<file path="config.mk">
export PLATFORM = ihp-sg13g2
export DESIGN_NAME = bitstream_self_writer
export DESIGN_NICKNAME = d
export VERILOG_FILES = /design/src/rtl/bitstream_self_writer.sv
export SDC_FILE = /design/constraint.sdc
export NUM_CORES = 1
export LEC_CHECK = 0
export BUFFER_PORTS_ARGS = -buffer_cell sg13g2_buf_2
export CAP_MARGIN = 40
export CORE_MARGIN = 22
export CORE_UTILIZATION = 50
export CTS_BUF_LIST = sg13g2_buf_16
export CTS_CLUSTER_SIZE = 5
export DETAILED_ROUTE_END_ITERATION = 12
export PLACE_DENSITY = 0.69
export SETUP_SLACK_MARGIN = 0.02
export SLEW_MARGIN = 15
export SYNTH_ARGS = -nofsm -noshare
export SYNTH_HDL_FRONTEND = slang
export SYNTH_SLANG_ARGS = --single-unit
</file>
<file path="constraint.sdc">
create_clock -name CLK -period 5.4 [get_ports CLK]
set_clock_uncertainty 0.2 [all_clocks]
set_input_delay 1.35 -clock CLK [delete_from_list [all_inputs] [get_ports CLK]]
set_output_delay 1.35 -clock CLK [all_outputs]
set_load 0.1 [all_outputs]
</file>
<file path="src/rtl/bitstream_self_writer.sv">
// bitstream_self_writer
// Streams a byte-addressed bitstream image from a synchronous byte memory
// into the fabric self-write port as paced SelfWriteData/SelfWriteStrobe
// words, with length checking, abort, word counting and a running checksum.
module bitstream_self_writer #(
    parameter int DATA_W       = 32,
    parameter int ADDR_W       = 14,
    parameter int SETUP_CYCLES = 2,
    parameter int GAP_CYCLES   = 2,
    parameter bit BIG_ENDIAN   = 1'b1
) (
    input  logic              CLK,
    input  logic              resetn,
    input  logic              start,
    input  logic              abort,
    input  logic [ADDR_W:0]   length,
    output logic              mem_rd,
    output logic [ADDR_W-1:0] mem_addr,
    input  logic [7:0]        mem_rdata,
    output logic [DATA_W-1:0] SelfWriteData,
    output logic              SelfWriteStrobe,
    output logic              busy,
    output logic              done,
    output logic              error,
    output logic [ADDR_W:0]   word_count,
    output logic [DATA_W-1:0] checksum
);

    localparam int NB   = DATA_W / 8;
    localparam int LW   = ADDR_W + 1;
    localparam int T1   = (SETUP_CYCLES > NB) ? SETUP_CYCLES : NB;
    localparam int TMAX = (GAP_CYCLES > T1) ? GAP_CYCLES : T1;
    localparam int TW   = $clog2(TMAX + 1);

    localparam logic [TW-1:0] FETCH_LAST = TW'(NB);
    localparam logic [TW-1:0] SETUP_LAST = TW'(SETUP_CYCLES - 1);
    localparam logic [TW-1:0] GAP_LAST   = (GAP_CYCLES > 0) ? TW'(GAP_CYCLES - 1) : '0;
    localparam logic [LW-1:0] MAX_LEN    = LW'(1) << ADDR_W;
    localparam logic [LW-1:0] NB_L       = LW'(NB);

    typedef enum logic [2:0] {
        S_IDLE,
        S_FETCH,
        S_SETUP,
        S_STROBE,
        S_GAP,
        S_DONE
    } state_t;

    state_t            state_q, state_d;
    logic [TW-1:0]     cnt_q, cnt_d;
    logic [LW-1:0]     ptr_q, ptr_d;
    logic [LW-1:0]     len_q, len_d;
    logic [DATA_W-1:0] asm_q, asm_d;
    logic [DATA_W-1:0] swd_q, swd_d;
    logic [LW-1:0]     wc_q, wc_d;
    logic [DATA_W-1:0] cs_q, cs_d;
    logic              err_q, err_d;
    logic [ADDR_W-1:0] ahold_q, ahold_d;
    logic              strobe;
    logic              len_bad;

    assign len_bad = (length == '0) || ((length % NB_L) != '0) || (length > MAX_LEN);

    // Next-state, datapath updates and per-cycle outputs
    always_comb begin
        state_d = state_q;
        cnt_d   = cnt_q;
        ptr_d   = ptr_q;
        len_d   = len_q;
        asm_d   = asm_q;
        swd_d   = swd_q;
        wc_d    = wc_q;
        cs_d    = cs_q;
        err_d   = 1'b0;
        mem_rd  = 1'b0;
        strobe  = 1'b0;

        case (state_q)
            S_IDLE: begin
                if (start) begin
                    if (len_bad) begin
                        err_d = 1'b1;
                    end else begin
                        wc_d    = '0;
                        cs_d    = '0;
                        ptr_d   = '0;
                        len_d   = length;
                        cnt_d   = '0;
                        state_d = S_FETCH;
                    end
                end
            end
            S_FETCH: begin
                if (cnt_q != FETCH_LAST) begin
                    mem_rd = 1'b1;
                    ptr_d  = ptr_q + 1'b1;
                end
                // byte read at count k-1 arrives at count k; lane depends on byte order
                for (int unsigned i = 0; i < NB; i++) begin
                    if (cnt_q == TW'(BIG_ENDIAN ? (NB - i) : (i + 1))) begin
                        asm_d[i*8 +: 8] = mem_rdata;
                    end
                end
                if (cnt_q == FETCH_LAST) begin
                    swd_d   = asm_d;
                    cnt_d   = '0;
                    state_d = S_SETUP;
                end else begin
                    cnt_d = cnt_q + 1'b1;
                end
            end
            S_SETUP: begin
                if (cnt_q == SETUP_LAST) begin
                    cnt_d   = '0;
                    state_d = S_STROBE;
                end else begin
                    cnt_d = cnt_q + 1'b1;
                end
            end
            S_STROBE: begin
                strobe = 1'b1;
                wc_d   = wc_q + 1'b1;
                cs_d   = cs_q + swd_q;
                cnt_d  = '0;
                if (ptr_q == len_q) begin
                    state_d = S_DONE;
                end else if (GAP_CYCLES == 0) begin
                    state_d = S_FETCH;
                end else begin
                    state_d = S_GAP;
                end
            end
            S_GAP: begin
                if (cnt_q == GAP_LAST) begin
                    cnt_d   = '0;
                    state_d = S_FETCH;
                end else begin
                    cnt_d = cnt_q + 1'b1;
                end
            end
            S_DONE: begin
                state_d = S_IDLE;
            end
            default: begin
                state_d = S_IDLE;
            end
        endcase

        // abort overrides everything above: no strobe, counters and word frozen
        if (abort && (state_q != S_IDLE)) begin
            state_d = S_IDLE;
            err_d   = 1'b1;
            strobe  = 1'b0;
            wc_d    = wc_q;
            cs_d    = cs_q;
            swd_d   = swd_q;
        end

        mem_addr = mem_rd ? ptr_q[ADDR_W-1:0] : ahold_q;
        ahold_d  = mem_addr;
    end

    // State and datapath registers with synchronous active-low reset
    always_ff @(posedge CLK) begin
        if (!resetn) begin
            state_q <= S_IDLE;
            cnt_q   <= '0;
            ptr_q   <= '0;
            len_q   <= '0;
            asm_q   <= '0;
            swd_q   <= '0;
            wc_q    <= '0;
            cs_q    <= '0;
            err_q   <= 1'b0;
            ahold_q <= '0;
        end else begin
            state_q <= state_d;
            cnt_q   <= cnt_d;
            ptr_q   <= ptr_d;
            len_q   <= len_d;
            asm_q   <= asm_d;
            swd_q   <= swd_d;
            wc_q    <= wc_d;
            cs_q    <= cs_d;
            err_q   <= err_d;
            ahold_q <= ahold_d;
        end
    end

    assign SelfWriteData   = swd_q;
    assign SelfWriteStrobe = strobe;
    assign busy            = (state_q != S_IDLE);
    assign done            = (state_q == S_DONE);
    assign error           = err_q;
    assign word_count      = wc_q;
    assign checksum        = cs_q;

endmodule

</file>
<file path="ihp-sg13g2_excerpts/config.mk">
# From ihp-sg13g2/config.mk (excerpt)
# A value set with ?= is a default, which the design's own settings replace.
export DONT_USE_CELLS += \
sg13g2_lgcp_1 \
sg13g2_sighold \
sg13g2_slgcp_1 \
sg13g2_dfrbp_2
export MIN_ROUTING_LAYER    ?= Metal2
export MAX_ROUTING_LAYER    ?= Metal5
</file>
<file path="ihp-sg13g2_excerpts/tech.lef">
# From ihp-sg13g2/lef/sg13g2_tech.lef (excerpt)
LAYER Metal2
  TYPE ROUTING ;
  DIRECTION VERTICAL ;
  PITCH 0.48 ;
  WIDTH 0.20 ;
END Metal2
LAYER Metal3
  TYPE ROUTING ;
  DIRECTION HORIZONTAL ;
  PITCH 0.42 ;
  WIDTH 0.20 ;
END Metal3
LAYER Metal4
  TYPE ROUTING ;
  DIRECTION VERTICAL ;
  PITCH 0.48 ;
  WIDTH 0.20 ;
END Metal4
LAYER Metal5
  TYPE ROUTING ;
  DIRECTION HORIZONTAL ;
  PITCH 0.42 ;
  WIDTH 0.20 ;
END Metal5
# From ihp-sg13g2/lef/sg13g2_stdcell.lef (excerpt)
SITE CoreSite
  CLASS CORE ;
  SIZE 0.48 BY 3.78 ;
END CoreSite
</file>
<file path="ihp-sg13g2_excerpts/setRC.tcl">
# From ihp-sg13g2/setRC.tcl (excerpt)
# kohm/um and pF/um, for estimates until the routed wires are extracted.
set_layer_rc -layer Metal2 -resistance 2.53519E-03 -capacitance 1.69121E-04
set_layer_rc -layer Metal3 -resistance 1.54329E-03 -capacitance 1.82832E-04
set_layer_rc -layer Metal4 -resistance 6.31424E-04 -capacitance 1.66454E-04
set_layer_rc -layer Metal5 -resistance 6.84051E-04 -capacitance 8.57431E-05
set_wire_rc -signal -resistance 2.07259E-03 -capacitance 1.73072E-04
set_wire_rc -clock -resistance 2.48603E-03 -capacitance 1.44812E-04
</file>
<file path="ihp-sg13g2_excerpts/cells.lib">
/* Excerpt of the cell library that the flow read, with its values unchanged. Cells: for some kinds
   of gate, the type with the most total area after synthesis of the first run. It also covers part
   of the worst setup path after synthesis of the first run. Delay tables are given for some arcs of
   that path, cut to the rows and columns near its slews and loads. Everything else is left out. */
/* ihp-sg13g2/lib/sg13g2_stdcell_typ_1p20V_25C.lib */
library (sg13g2_stdcell_typ_1p20V_25C) {
  delay_model : table_lookup;
  capacitive_load_unit (1,pf);
  leakage_power_unit : "1pW";
  time_unit : "1ns";
  voltage_unit : "1V";
  nom_temperature : 25;
  nom_voltage : 1.2;
  operating_conditions (sg13g2_stdcell_typ_1p20V_25C) {
    process : 1;
    temperature : 25;
    voltage : 1.2;
  }
  lu_table_template (TIMING_DELAY_7x7ds1) {
    variable_1 : input_net_transition;
    variable_2 : total_output_net_capacitance;
  }
  cell (sg13g2_a21oi_1) {
    area : 9.072;
    cell_leakage_power : 114.477;
    pin (Y) {
      direction : "output";
      function : "!((A1*A2)+B1)";
    }
    pin (A1) {
      direction : "input";
      capacitance : 0.00301392;
    }
    pin (A2) {
      direction : "input";
      capacitance : 0.00304949;
    }
    pin (B1) {
      direction : "input";
      capacitance : 0.00287829;
    }
  }
  cell (sg13g2_buf_1) {
    area : 7.2576;
    pin (X) {
      direction : "output";
      function : "A";
      timing () {
        related_pin : "A";
        timing_sense : positive_unate;
        timing_type : combinational;
        cell_rise (TIMING_DELAY_7x7ds1) {
          index_1 ("0.0186, 0.0966");
          index_2 ("0.108, 0.18, 0.3");
          values ( \
            "0.350969, 0.551218, 0.884669", \
            "0.385024, 0.585176, 0.91895" \
          );
        }
        cell_fall (TIMING_DELAY_7x7ds1) {
          index_1 ("0.0186, 0.0966, 0.174");
          index_2 ("0.0234, 0.039, 0.0648");
          values ( \
            "0.107891, 0.142774, 0.200168", \
            "0.142136, 0.177085, 0.234525", \
            "0.163464, 0.198522, 0.256115" \
          );
        }
      }
    }
    pin (A) {
      direction : "input";
      capacitance : 0.00226339;
    }
  }
  cell (sg13g2_dfrbpq_1) {
    area : 48.9888;
    cell_leakage_power : 510.516;
    pin (Q) {
      direction : "output";
      function : "IQ";
    }
    pin (CLK) {
      direction : "input";
      capacitance : 0.00276968;
    }
    pin (D) {
      direction : "input";
      capacitance : 0.00141962;
    }
    pin (RESET_B) {
      direction : "input";
      capacitance : 0.00508666;
    }
    ff (IQ,IQN) {
      clear : "RESET_B'";
      clocked_on : "CLK";
      next_state : "D";
    }
  }
  cell (sg13g2_inv_4) {
    area : 10.8864;
    pin (Y) {
      direction : "output";
      function : "!(A)";
      timing () {
        related_pin : "A";
        timing_sense : negative_unate;
        timing_type : combinational;
        cell_rise (TIMING_DELAY_7x7ds1) {
          index_1 ("0.0966, 0.174, 0.3294");
          index_2 ("0.001, 0.0936");
          values ( \
            "0.031066, 0.126824", \
            "0.0379709, 0.16034", \
            "0.0459545, 0.212193" \
          );
        }
      }
    }
    pin (A) {
      direction : "input";
      capacitance : 0.0112211;
    }
  }
  cell (sg13g2_mux2_1) {
    area : 18.144;
    cell_leakage_power : 246.339;
    pin (X) {
      direction : "output";
      function : "(!S*A0)+(S*A1)";
    }
    pin (A0) {
      direction : "input";
      capacitance : 0.00278055;
    }
    pin (A1) {
      direction : "input";
      capacitance : 0.00288461;
    }
    pin (S) {
      direction : "input";
      capacitance : 0.00505031;
    }
  }
  cell (sg13g2_nor2_1) {
    area : 7.2576;
    cell_leakage_power : 82.9235;
    pin (Y) {
      direction : "output";
      function : "!(A+B)";
    }
    pin (A) {
      direction : "input";
      capacitance : 0.00304068;
    }
    pin (B) {
      direction : "input";
      capacitance : 0.00291906;
    }
  }
  cell (sg13g2_or2_1) {
    area : 9.072;
    pin (X) {
      direction : "output";
      function : "(A+B)";
      timing () {
        related_pin : "A";
        timing_sense : positive_unate;
        timing_type : combinational;
        cell_fall (TIMING_DELAY_7x7ds1) {
          index_1 ("0.0186, 0.0966");
          index_2 ("0.001, 0.0234");
          values ( \
            "0.0927283, 0.157376", \
            "0.122088, 0.187558" \
          );
        }
      }
    }
    pin (A) {
      direction : "input";
      capacitance : 0.00246875;
    }
    pin (B) {
      direction : "input";
      capacitance : 0.00229712;
    }
  }
}
</file>
== Cells and area after synthesis of the first run, for the excerpt's cell types ==
Cells by type
  dfrbpq_1: number 154, area of all instances 7544.3 um^2
  nor2_1: number 145, area of all instances 1052.4 um^2
  mux2_1: number 49, area of all instances 889.1 um^2
  a21oi_1: number 86, area of all instances 780.2 um^2
  buf_1: number 73, area of all instances 529.8 um^2
  or2_1: number 9, area of all instances 81.6 um^2
  inv_4: number 1, area of all instances 10.9 um^2
  types not in the excerpt (33): number 579, area of all instances 6057.4 um^2
  all cells: number 1096, area of all instances 16945.6 um^2

== Worst setup path after synthesis of the first run, arc by arc ==
OpenSTA, ideal clock, no wires.
Start of the path
  kind: in2out
  input arrival: 1.3500 ns
Arcs
  or2_1: arc A to X, edge in and out fall to fall, slew at the input 0.0000 ns, output load 0.0022 pF, cell delay 0.0893 ns, arrival at the output 1.4393 ns
  buf_1: arc A to X, edge in and out fall to fall, slew at the input 0.0273 ns, output load 0.0348 pF, cell delay 0.1372 ns, arrival at the output 1.5765 ns
  inv_4: arc A to Y, edge in and out fall to rise, slew at the input 0.1138 ns, output load 0.0330 pF, cell delay 0.0677 ns, arrival at the output 1.6442 ns
  buf_1: arc A to X, edge in and out rise to rise, slew at the input 0.0560 ns, output load 0.1273 pF, cell delay 0.4211 ns, arrival at the output 2.0653 ns
End of the path
  data arrival time: 2.0653 ns
  data required time: 3.8500 ns
  slack: 1.7847 ns

==> reports/metrics.yaml, run 1 <==
status: "finished with violations"
failed_checks: "max-fanout violations"
grt_max_degree: 17
hold_path.class: "flop to flop"
comb_power_share: 0.020
p_sw_frac: 0.153
r2r-start: "SelfWriteData[0]"
wl_um: 33500
wl_metal2_um: 17100
pre_cts_ws_ns: 1.65
switching_power_w: 0.000520
cts_tree: "done"
cts_resized: 0
core_um2: 33400
ir_drop_mv: 2.16
rsz0062_at_grt: "false"
intPower_w: 0.00289
critPathMaxStageDelay_ns: 0.31
r2r_end: "checksum[30]"
antenna_found_initial: 0
via_per_inst: 5.68
synth_comb_area_leader: "simple AND/OR/NAND/NOR gates"
syn-cell-area_um2: 16900
wl_metal4_um: 883
crit_path_max_fanout: 6
wl_per_cell_um: 24.1
post-route-drc-count: 0
yosysSeqAreaShare: 0.445
drive_above_1_share: 0.133
timing.final.crit_period_ns: 3.53
synth_compound_area_frac: 0.126
crit_path_start_kind: "primary input"
power.density_nw_per_um2: 164
tap-cell-count: 0
ant_nets: 0
cp.arrival_ns: 3.50
layout_setup_ws_ns: 1.87
grt_util_all_layers: 0.0867
drtPass1Iterations: 4
numPortBuffers: 124
ctsHoldBuffers: 0
finalMaxSlewViolations: 0
final_nets: 1416
p_clk_frac: 0.524
crit_type: "primary input to flop"
syn_area_per_cell_um2: 15.5
via_count: 7917
dieArea_um2: 52000
finalHoldViolations: 0
p_total_w: 0.00341
clock_latency_ns: 0.28
critPathCaptureType: "flop"
die_y_um: 228
finalSetupViolCount: 0
grt_pass1_vias: 8062
reg2reg_depth: 12
crit_chain: "buf_2, nor4_1, nand3_1, xor2_1, nand4_1, a21oi_1, and2_1, nand3_1, nor2_1, and4_1, nand4_1, xor2_1, nor2_1"
wl_metal3_um: 15500
row_count: 48
dp_hpwl_um: 26000
grt_pass1_wl_um: 52600
cts-htree-levels: 5
antenna_cells: 0
post-cts-setup-buffer-count: 0
yosys_warnings: 1
gp_congestion: 0.514
synth_simple_gate_area_share: 0.235
netlist_top_cells_area: "dfrbpq_1 (45%), nor2_1 (6.2%), mux2_1 (5.2%)"
muxShareOfSynthArea: 0.0536
post-route-period-util: 0.654
clock_path_buffers: 3
fmax_ghz: 0.283
yosys.area.top_type: "dfrbpq_1"
cts-root-buf: "buf_16"
required_ns: 5.36
drv_fanout: 1
clock-sinks: 154
max_slew_margin: 0.858
synth_seq_cells: 154
worst_pin_slew_ns: 0.357
initial_core_util: 0.508
synthFlopType: "dfrbpq_1"
overflow: 0
power.leakage_nw: 909
path_clk_slew_ns: 0.02
synth-xor-area-share: 0.0608
area_delta_synth_final_pct: 22.9
drt_iter0_drc: 286
rrSetupSlack_ns: 2.85
yosys.area.top_type_share: 0.445
p_seq_frac: 0.456
min-delay-start: "len_q[1]"
netlist_instances: 1096
ys_types: 40
die_x_um: 228
min_to: "len_q[1]"
maxCapViolCount: 0
setup_tns_ns: 0
slowest_stage: "nand4_1"
ios: 125
min_path_cells: 1
cts-buffers-inserted: 49
state kept, by name, indices dropped and copies added (netlist names):
signal	flops
error	1
word_count	15
asm_q	24
cnt_q	3
ptr_q	15
len_q	15
checksum	32
ahold_q	14
SelfWriteData	32
state_q	3
synthesized netlist by cell type, types with 10 or more instances:
master / count
a21o_1: 20
a21oi_1: 86
a221oi_1: 11
a22oi_1: 24
and2_1: 58
and3_1: 10
buf_1: 73
buf_8: 13
dfrbpq_1: 154
inv_1: 33
mux2_1: 49
nand2_1: 75
nand2b_1: 10
nand3_1: 46
nand4_1: 21
nor2_1: 145
nor2b_1: 19
nor3_1: 42
nor4_1: 10
o21ai_1: 71
xnor2_1: 26
xor2_1: 45
how the worst max path moves through the flow:
stage	startpoint	endpoint	cells past startpoint
3_5_place_dp	length[9]	ptr_q[14]	13
5_1_grt	length[9]	ptr_q[14]	13
2_1_floorplan	abort	SelfWriteStrobe	4
4_1_cts	length[9]	ptr_q[14]	13
3_3_place_gp	length[3]	word_count[14]	13
6_report	length[9]	ptr_q[14]	13
power groups by stage:
stage	Combinational, W	Clock, W	Sequential, W
after floorplan	0.0000466	0	0.00157
after global placement	0.0000659	0	0.00156
after detailed placement	0.0000661	0	0.00156
after CTS	0.0000663	0.00180	0.00155
after global routing	0.0000764	0.00185	0.00155
final	0.0000676	0.00179	0.00155
final cells by class:
cell class | count | area, µm²
fillers | 1748 | 12500
multi-input cells | 800 | 8070
clock buffers | 49 | 2220
flip-flops and latches | 154 | 7540
tie cells | 154 | 1120
inverters | 36 | 205
repair buffers | 194 | 1630
clock inverters | 6 | 32.7
critical path, delay by kind of cell:
kind | cells | cell delay (ns)
AOI/OAI and AO/OA | 1 | 0.21
xor gates and xnor gates | 2 | 0.27
and+or+nand+nor | 9 | 1.60
buffers and inverters | 1 | 0.06
cells in the final DEF, fill, tap and decap left out, drive strengths merged, types with 46 or more instances in the layout:
cell type,instances
mux2,50
o21ai,71
nor2,147
tiehi,154
buf,243
a21oi,88
dfrbpq,154
and2,58
nand3,46
nand2,76
per-stage QoR:
step	hold WS (ns)	instance area (µm²)	instances	util
final	0.0902	20800	1393	0.624
after CTS	0.0874	20800	1393	0.624
after global routing	0.103	20800	1393	0.624
after floorplan	0.0695	18100	1249	-
after detailed placement	0.0817	18600	1338	0.557
after global placement	0.0794	18600	1338	0.557
routing by layer:
layer | part of all wire | vias to the layer above | GRT usage
Metal3 | 0.46 | 159 | 0.145
Metal5 | 0.00021 | - | 0
Metal2 | 0.51 | 3491 | 0.207
Metal1 | - | 4265 | -
Metal4 | 0.026 | 2 | 0.00136
logic make-up (layout without fill, tap and decap cells):
family          count (synthesis)  after routing
compound gates                215            215
xor+xnor                       71             71
buf+inv                       141            285
flops                         154            154
mux                            50             50
other cells                     1            154
simple gates                  464            464
Note: power is estimated with default switching activity, not from simulation.
==> run 2: changes to the inputs <==
--- a/config.mk
+++ b/config.mk
@@ -12,7 +12,7 @@
 export CTS_BUF_LIST = sg13g2_buf_16
 export CTS_CLUSTER_SIZE = 5
 export DETAILED_ROUTE_END_ITERATION = 12
-export PLACE_DENSITY = 0.69
+export PLACE_DENSITY = 0.71
 export SETUP_SLACK_MARGIN = 0.02
 export SLEW_MARGIN = 15
 export SYNTH_ARGS = -nofsm -noshare
==> constraint.sdc (replaced) <==
create_clock -name CLK -period 3.25 [get_ports CLK]
set_clock_uncertainty 0.2 [all_clocks]
set_input_delay 0.8125 -clock CLK [delete_from_list [all_inputs] [get_ports CLK]]
set_output_delay 0.8125 -clock CLK [all_outputs]
set_load 0.1 [all_outputs]
==> run 2 against run 1 <==
First-iteration DRC count increased by 25%. Worst setup slack got worse by 1.5 ns. Power increased by 66%. Clock power increased by 65%. Non-clock buffer count increased by 5. Worst hold slack improved by 0.0015 ns. Final cell count increased by 0.36%. Critical path depth increased by 1. Global-route usage increased by 0.22 points. Sequential cell count unchanged. Combinational power increased by 69%. Sequential power increased by 66%. The flow still finishes with violations (max-fanout violations).
==> reports/metrics.yaml, run 2 (synthesis results as in run 1) <==
ir_drop_mv: 13.3
post-route-period-util: 0.882
cp.arrival_ns: 2.83
final_nets: 1421
critPathCaptureType: "flop"
drv_fanout: 1
cts_tree: "done"
dieArea_um2: 52000
crit_path_max_fanout: 8
power.density_nw_per_um2: 271
grt_util_all_layers: 0.0889
timing.final.crit_period_ns: 2.87
fillCellCount: 1740
finalMaxSlewViolations: 0
maxCapViolCount: 0
gp_congestion: 0.507
row_count: 48
grt_max_degree: 17
clock_path_buffers: 3
antenna_found_initial: 0
final_cell_mix: "dfrbpq_1 (154), tiehi (154), nor2_1 (145)"
via_count: 7942
hold_path.class: "flop to flop"
wl_per_cell_um: 24.6
utilization: 0.626
finalSetupViolCount: 0
post-cts-setup-buffer-count: 0
required_ns: 3.21
grt_pass1_vias: 8169
crit_type: "primary input to flop"
finalHoldViolations: 0
ios: 125
worst_pin_slew_ns: 0.361
die_x_um: 228
rsz0062_at_grt: "false"
clock_latency_ns: 0.29
crit_path_start_kind: "primary input"
wl_um: 34400
cts-htree-levels: 5
drive_above_1_share: 0.135
cts_resized: 0
fmax_ghz: 0.349
path_clk_slew_ns: 0.02
die_y_um: 228
cts-root-buf: "buf_16"
tap-cell-count: 0
ctsHoldBuffers: 0
clock-sinks: 154
ant_nets: 0
antenna_cells: 0
drt_iter0_drc: 358
dp_hpwl_um: 26600
cts-buffers-inserted: 49
max_slew_margin: 0.856
post-route-drc-count: 0
numPortBuffers: 124
drtPass1Iterations: 4
setup_tns_ns: 0
failed_checks: "max-fanout violations"
grt_pass1_wl_um: 54100
via_per_inst: 5.68
area_delta_synth_final_pct: 23.1
core_um2: 33400
power.leakage_nw: 907
overflow: 0
status: "finished with violations"
initial_core_util: 0.508
==> run 2: stage by stage <==
step / area (µm²) / total power [W] / hold slack, ns / setup slack [ns] / std cells
6_report: 20900 / 0.00565 / 0.0917 / 0.384 / 1398
2_1_floorplan: 18100 / 0.00268 / 0.0695 / 0.381 / 1249
3_5_place_dp: 18600 / 0.00271 / 0.0815 / 0.0590 / 1343
4_1_cts: 20900 / 0.00567 / 0.0894 / 0.365 / 1398
5_1_grt: 20900 / 0.00578 / 0.0973 / 0.110 / 1398
3_3_place_gp: 18600 / 0.00271 / 0.0817 / 0.175 / 1343
==> run 2: area by class of cell <==
cell class                 instances  area [µm²]  area share
multi-input combinational        800        8070       0.386
inverter                          36         205     0.00982
sequential                       154        7540       0.362
timing repair buffer             199        1680      0.0806
tie                              154        1120      0.0536
clock buffer                      49        2220       0.107
clock inverter                     6        32.7     0.00156
==> run 2: routing by layer <==
layer / vias to the layer above / track usage / wire [µm]
Metal1: 4274 / - / -
Metal2: 3557 / 0.222 / 18400
Metal3: 111 / 0.142 / 15400
Metal4: 0 / 0.000511 / 664
Metal5: - / 0 / 0
==> run 2: worst max-delay path, stage by stage <==
cell	delay, ns
buf_2	0.06
nor4_1	0.22
nand3_1	0.19
xor2_1	0.15
nand4_1	0.13
buf_2	0.15
nand2_1	0.06
and3_1	0.17
nand4_1	0.19
nor2_2	0.16
and4_1	0.22
nand3_1	0.12
xor2_1	0.12
nor2_1	0.06
==> run 2: report_power, final <==
group / switching, W / total [W] / internal (W)
Combinational: 0.0000831 / 0.000114 / 0.0000312
Clock: 0.000769 / 0.00296 / 0.00219
Sequential: 0.00000341 / 0.00258 / 0.00258
Total: 0.000856 / 0.00565 / 0.00480
==> run 2: path summary, 6_finish.rpt <==
check             cells after the start             end  slack [ns]   startpoint
setup / recovery                     14  word_count[11]        0.38    length[2]
hold / removal                        1        len_q[1]        0.09     len_q[1]
setup reg to reg                     12    checksum[30]        0.62  checksum[6]
hold reg to reg                       1        len_q[1]        0.09     len_q[1]
==> run 3: changes to the inputs <==
--- a/config.mk
+++ b/config.mk
@@ -5,14 +5,15 @@
 export SDC_FILE = /design/constraint.sdc
 export NUM_CORES = 1
 export LEC_CHECK = 0
-export BUFFER_PORTS_ARGS = -buffer_cell sg13g2_buf_2
+export ABC_AREA = 1
+export BUFFER_PORTS_ARGS = -buffer_cell sg13g2_buf_4
 export CAP_MARGIN = 40
 export CORE_MARGIN = 22
 export CORE_UTILIZATION = 50
 export CTS_BUF_LIST = sg13g2_buf_16
 export CTS_CLUSTER_SIZE = 5
 export DETAILED_ROUTE_END_ITERATION = 12
-export PLACE_DENSITY = 0.71
+export PLACE_DENSITY = 0.72
 export SETUP_SLACK_MARGIN = 0.02
 export SLEW_MARGIN = 15
 export SYNTH_ARGS = -nofsm -noshare
==> run 3 against run 2 <==
The flow still finishes with violations (max-fanout violations). Worst setup slack lost 0.13 ns. First-iteration DRC count is 8.7% higher. Clock power barely moved. Final cell count increased by 7.6%. Register-to-register slack got worse by 0.33 ns. Area after synthesis shrank 5.1%. Largest power group is now sequential cells. Highest routed layer is now Metal5.
==> reports/metrics.yaml, run 3 <==
status: "finished with violations"
failed_checks: "max-fanout violations"
finalSetupViolCount: 0
grt_util_all_layers: 0.0850
final_nets: 1531
wl_per_cell_um: 21.1
critPathCaptureType: "flop"
finalMaxSlewViolations: 0
ir_drop_mv: 5.63
via_per_inst: 5.30
final_cell_mix: "nor2_1 (185), a21oi_1 (179), dfrbpq_1 (162), tiehi (162), inv_1 (135)"
via_count: 7971
cts_resized: 0
post-route-period-util: 0.921
synth_seq_cells: 162
drive_above_1_share: 0.166
initial_core_util: 0.506
syn-cell-area_um2: 16100
clock_latency_ns: 0.29
clock-sinks: 162
synth_top_cells_by_count: "nor2_1 (185), a21oi_1 (179), dfrbpq_1 (162)"
hold_ws_ns: 0.0856
layout_setup_ws_ns: 0.258
cts_tree: "done"
pre_cts_ws_ns: -0.0346
dpl_cell_area_um2: 19300
setup_tns_ns: 0
layout_commonest_cell: "nor2_1"
ant_nets: 0
clock_path_buffers: 3
crit_path_max_fanout: 3
post-cts-setup-buffer-count: 0
crit_family: "simple AND/OR/NAND/NOR gates"
critPathMostFrequentCell: "nand2_2"
netlist_top_cells_area: "dfrbpq_1 (49%), a21oi_1 (10%), nor2_1 (8.3%)"
ios: 125
antenna_found_initial: 0
required_ns: 3.21
numPortBuffers: 124
die_x_um: 223
overflow: 0
cp.arrival_ns: 2.96
yosys_warnings: 1
fmax_ghz: 0.334
antenna_cells: 0
synthFlopType: "dfrbpq_1"
ys_types: 31
drtPass1Iterations: 5
slowest_stage: "nor3_1"
ctsHoldBuffers: 0
worst_pin_slew_ns: 0.409
power.leakage_nw: 793
syn_area_per_cell_um2: 14.2
crit_path_start_kind: "primary input"
post-route-drc-count: 0
hold_path.class: "flop to flop"
netlist_instances: 1136
yosys.area.top_type_share: 0.493
drv_fanout: 1
timing.final.crit_period_ns: 2.99
dp_hpwl_um: 24900
power.density_nw_per_um2: 327
synth_most_common_cell: "nor2_1"
die_y_um: 223
cts-htree-levels: 5
crit_buf_inv: 14
tap-cell-count: 0
area_delta_synth_final_pct: 33.7
yosysSeqAreaShare: 0.493
maxCapViolCount: 0
grt_max_degree: 17
core_um2: 31800
final_cell_area_um2: 21500
cts-root-buf: "buf_16"
max_slew_margin: 0.837
grt_pass1_vias: 7977
finalHoldViolations: 0
dieArea_um2: 49900
yosys.area.top_type: "dfrbpq_1"
gp_congestion: 0.548
cts-buffers-inserted: 49
drt_iter0_drc: 389
wl_um: 31700
path_clk_slew_ns: 0.02
row_count: 47
rsz0062_at_grt: "false"
crit_type: "primary input to flop"
critPathMaxStageDelay_ns: 0.18
grt_pass1_wl_um: 50500
## run 3: per-layer routing
| layer | track usage | vias up | wire length (µm) | part of all wire |
|---|---|---|---|---|
| Metal1 | - | 4355 | - | - |
| Metal2 | 0.222 | 3475 | 17900 | 0.56 |
| Metal3 | 0.128 | 139 | 13200 | 0.42 |
| Metal4 | 0 | 2 | 577 | 0.018 |
| Metal5 | 0 | - | 3 | 0.000095 |
## run 3: final timing paths
kind | startpoint | end | slack, ns | cells after the start
worst max-delay path | length[9] | word_count[14] | 0.26 | 37
worst min-delay path | len_q[0] | len_q[0] | 0.09 | 1
worst max register to register | SelfWriteData[0] | checksum[30] | 0.29 | 32
worst min register to register | len_q[0] | len_q[0] | 0.09 | 1
## run 3: cell type report
type,count,area (µm²)
inverters,154,924
clock inverters,2,10.9
tie cells,162,1180
repair buffers,210,2420
fillers,1601,10300
flip-flops and latches,162,7940
clock buffers,49,2220
multi-input cells,765,6810
## run 3: logic make-up (layout without fill, tap and decap cells)
| group | Yosys count | in the layout | synth area share |
|---|---|---|---|
| AO/OA/AOI/OAI | 281 | 281 | 0.164 |
| buffers and inverters | 208 | 415 | 0.0845 |
| XOR/XNOR | 25 | 25 | 0.0226 |
| AND/OR/NAND/NOR | 459 | 459 | 0.236 |
| flip-flops | 162 | 162 | 0.493 |
| other | 1 | 162 | 0.000451 |
## run 3: stage by stage
| step | std cells | util | total power, W |
|---|---|---|---|
| floorplan | 1297 | - | 0.00379 |
| finish | 1504 | 0.676 | 0.00703 |
| CTS | 1504 | 0.676 | 0.00706 |
| global route | 1504 | 0.676 | 0.00725 |
| detailed placement | 1453 | 0.606 | 0.00407 |
| global placement | 1453 | 0.606 | 0.00406 |
## run 3: power breakdown
| group | internal [W] | total (W) | switching [W] |
|---|---|---|---|
| combinational | 0.000284 | 0.00102 | 0.000732 |
| sequential | 0.00298 | 0.00304 | 0.0000641 |
| clock | 0.00218 | 0.00297 | 0.000787 |
## run 3: worst reg2reg max path, delay by kind of cell (launching register included)
kind | cells | stage delay [ns]
simple gates | 30 | 2.15
compound gates | 2 | 0.24
flops | 1 | 0.23
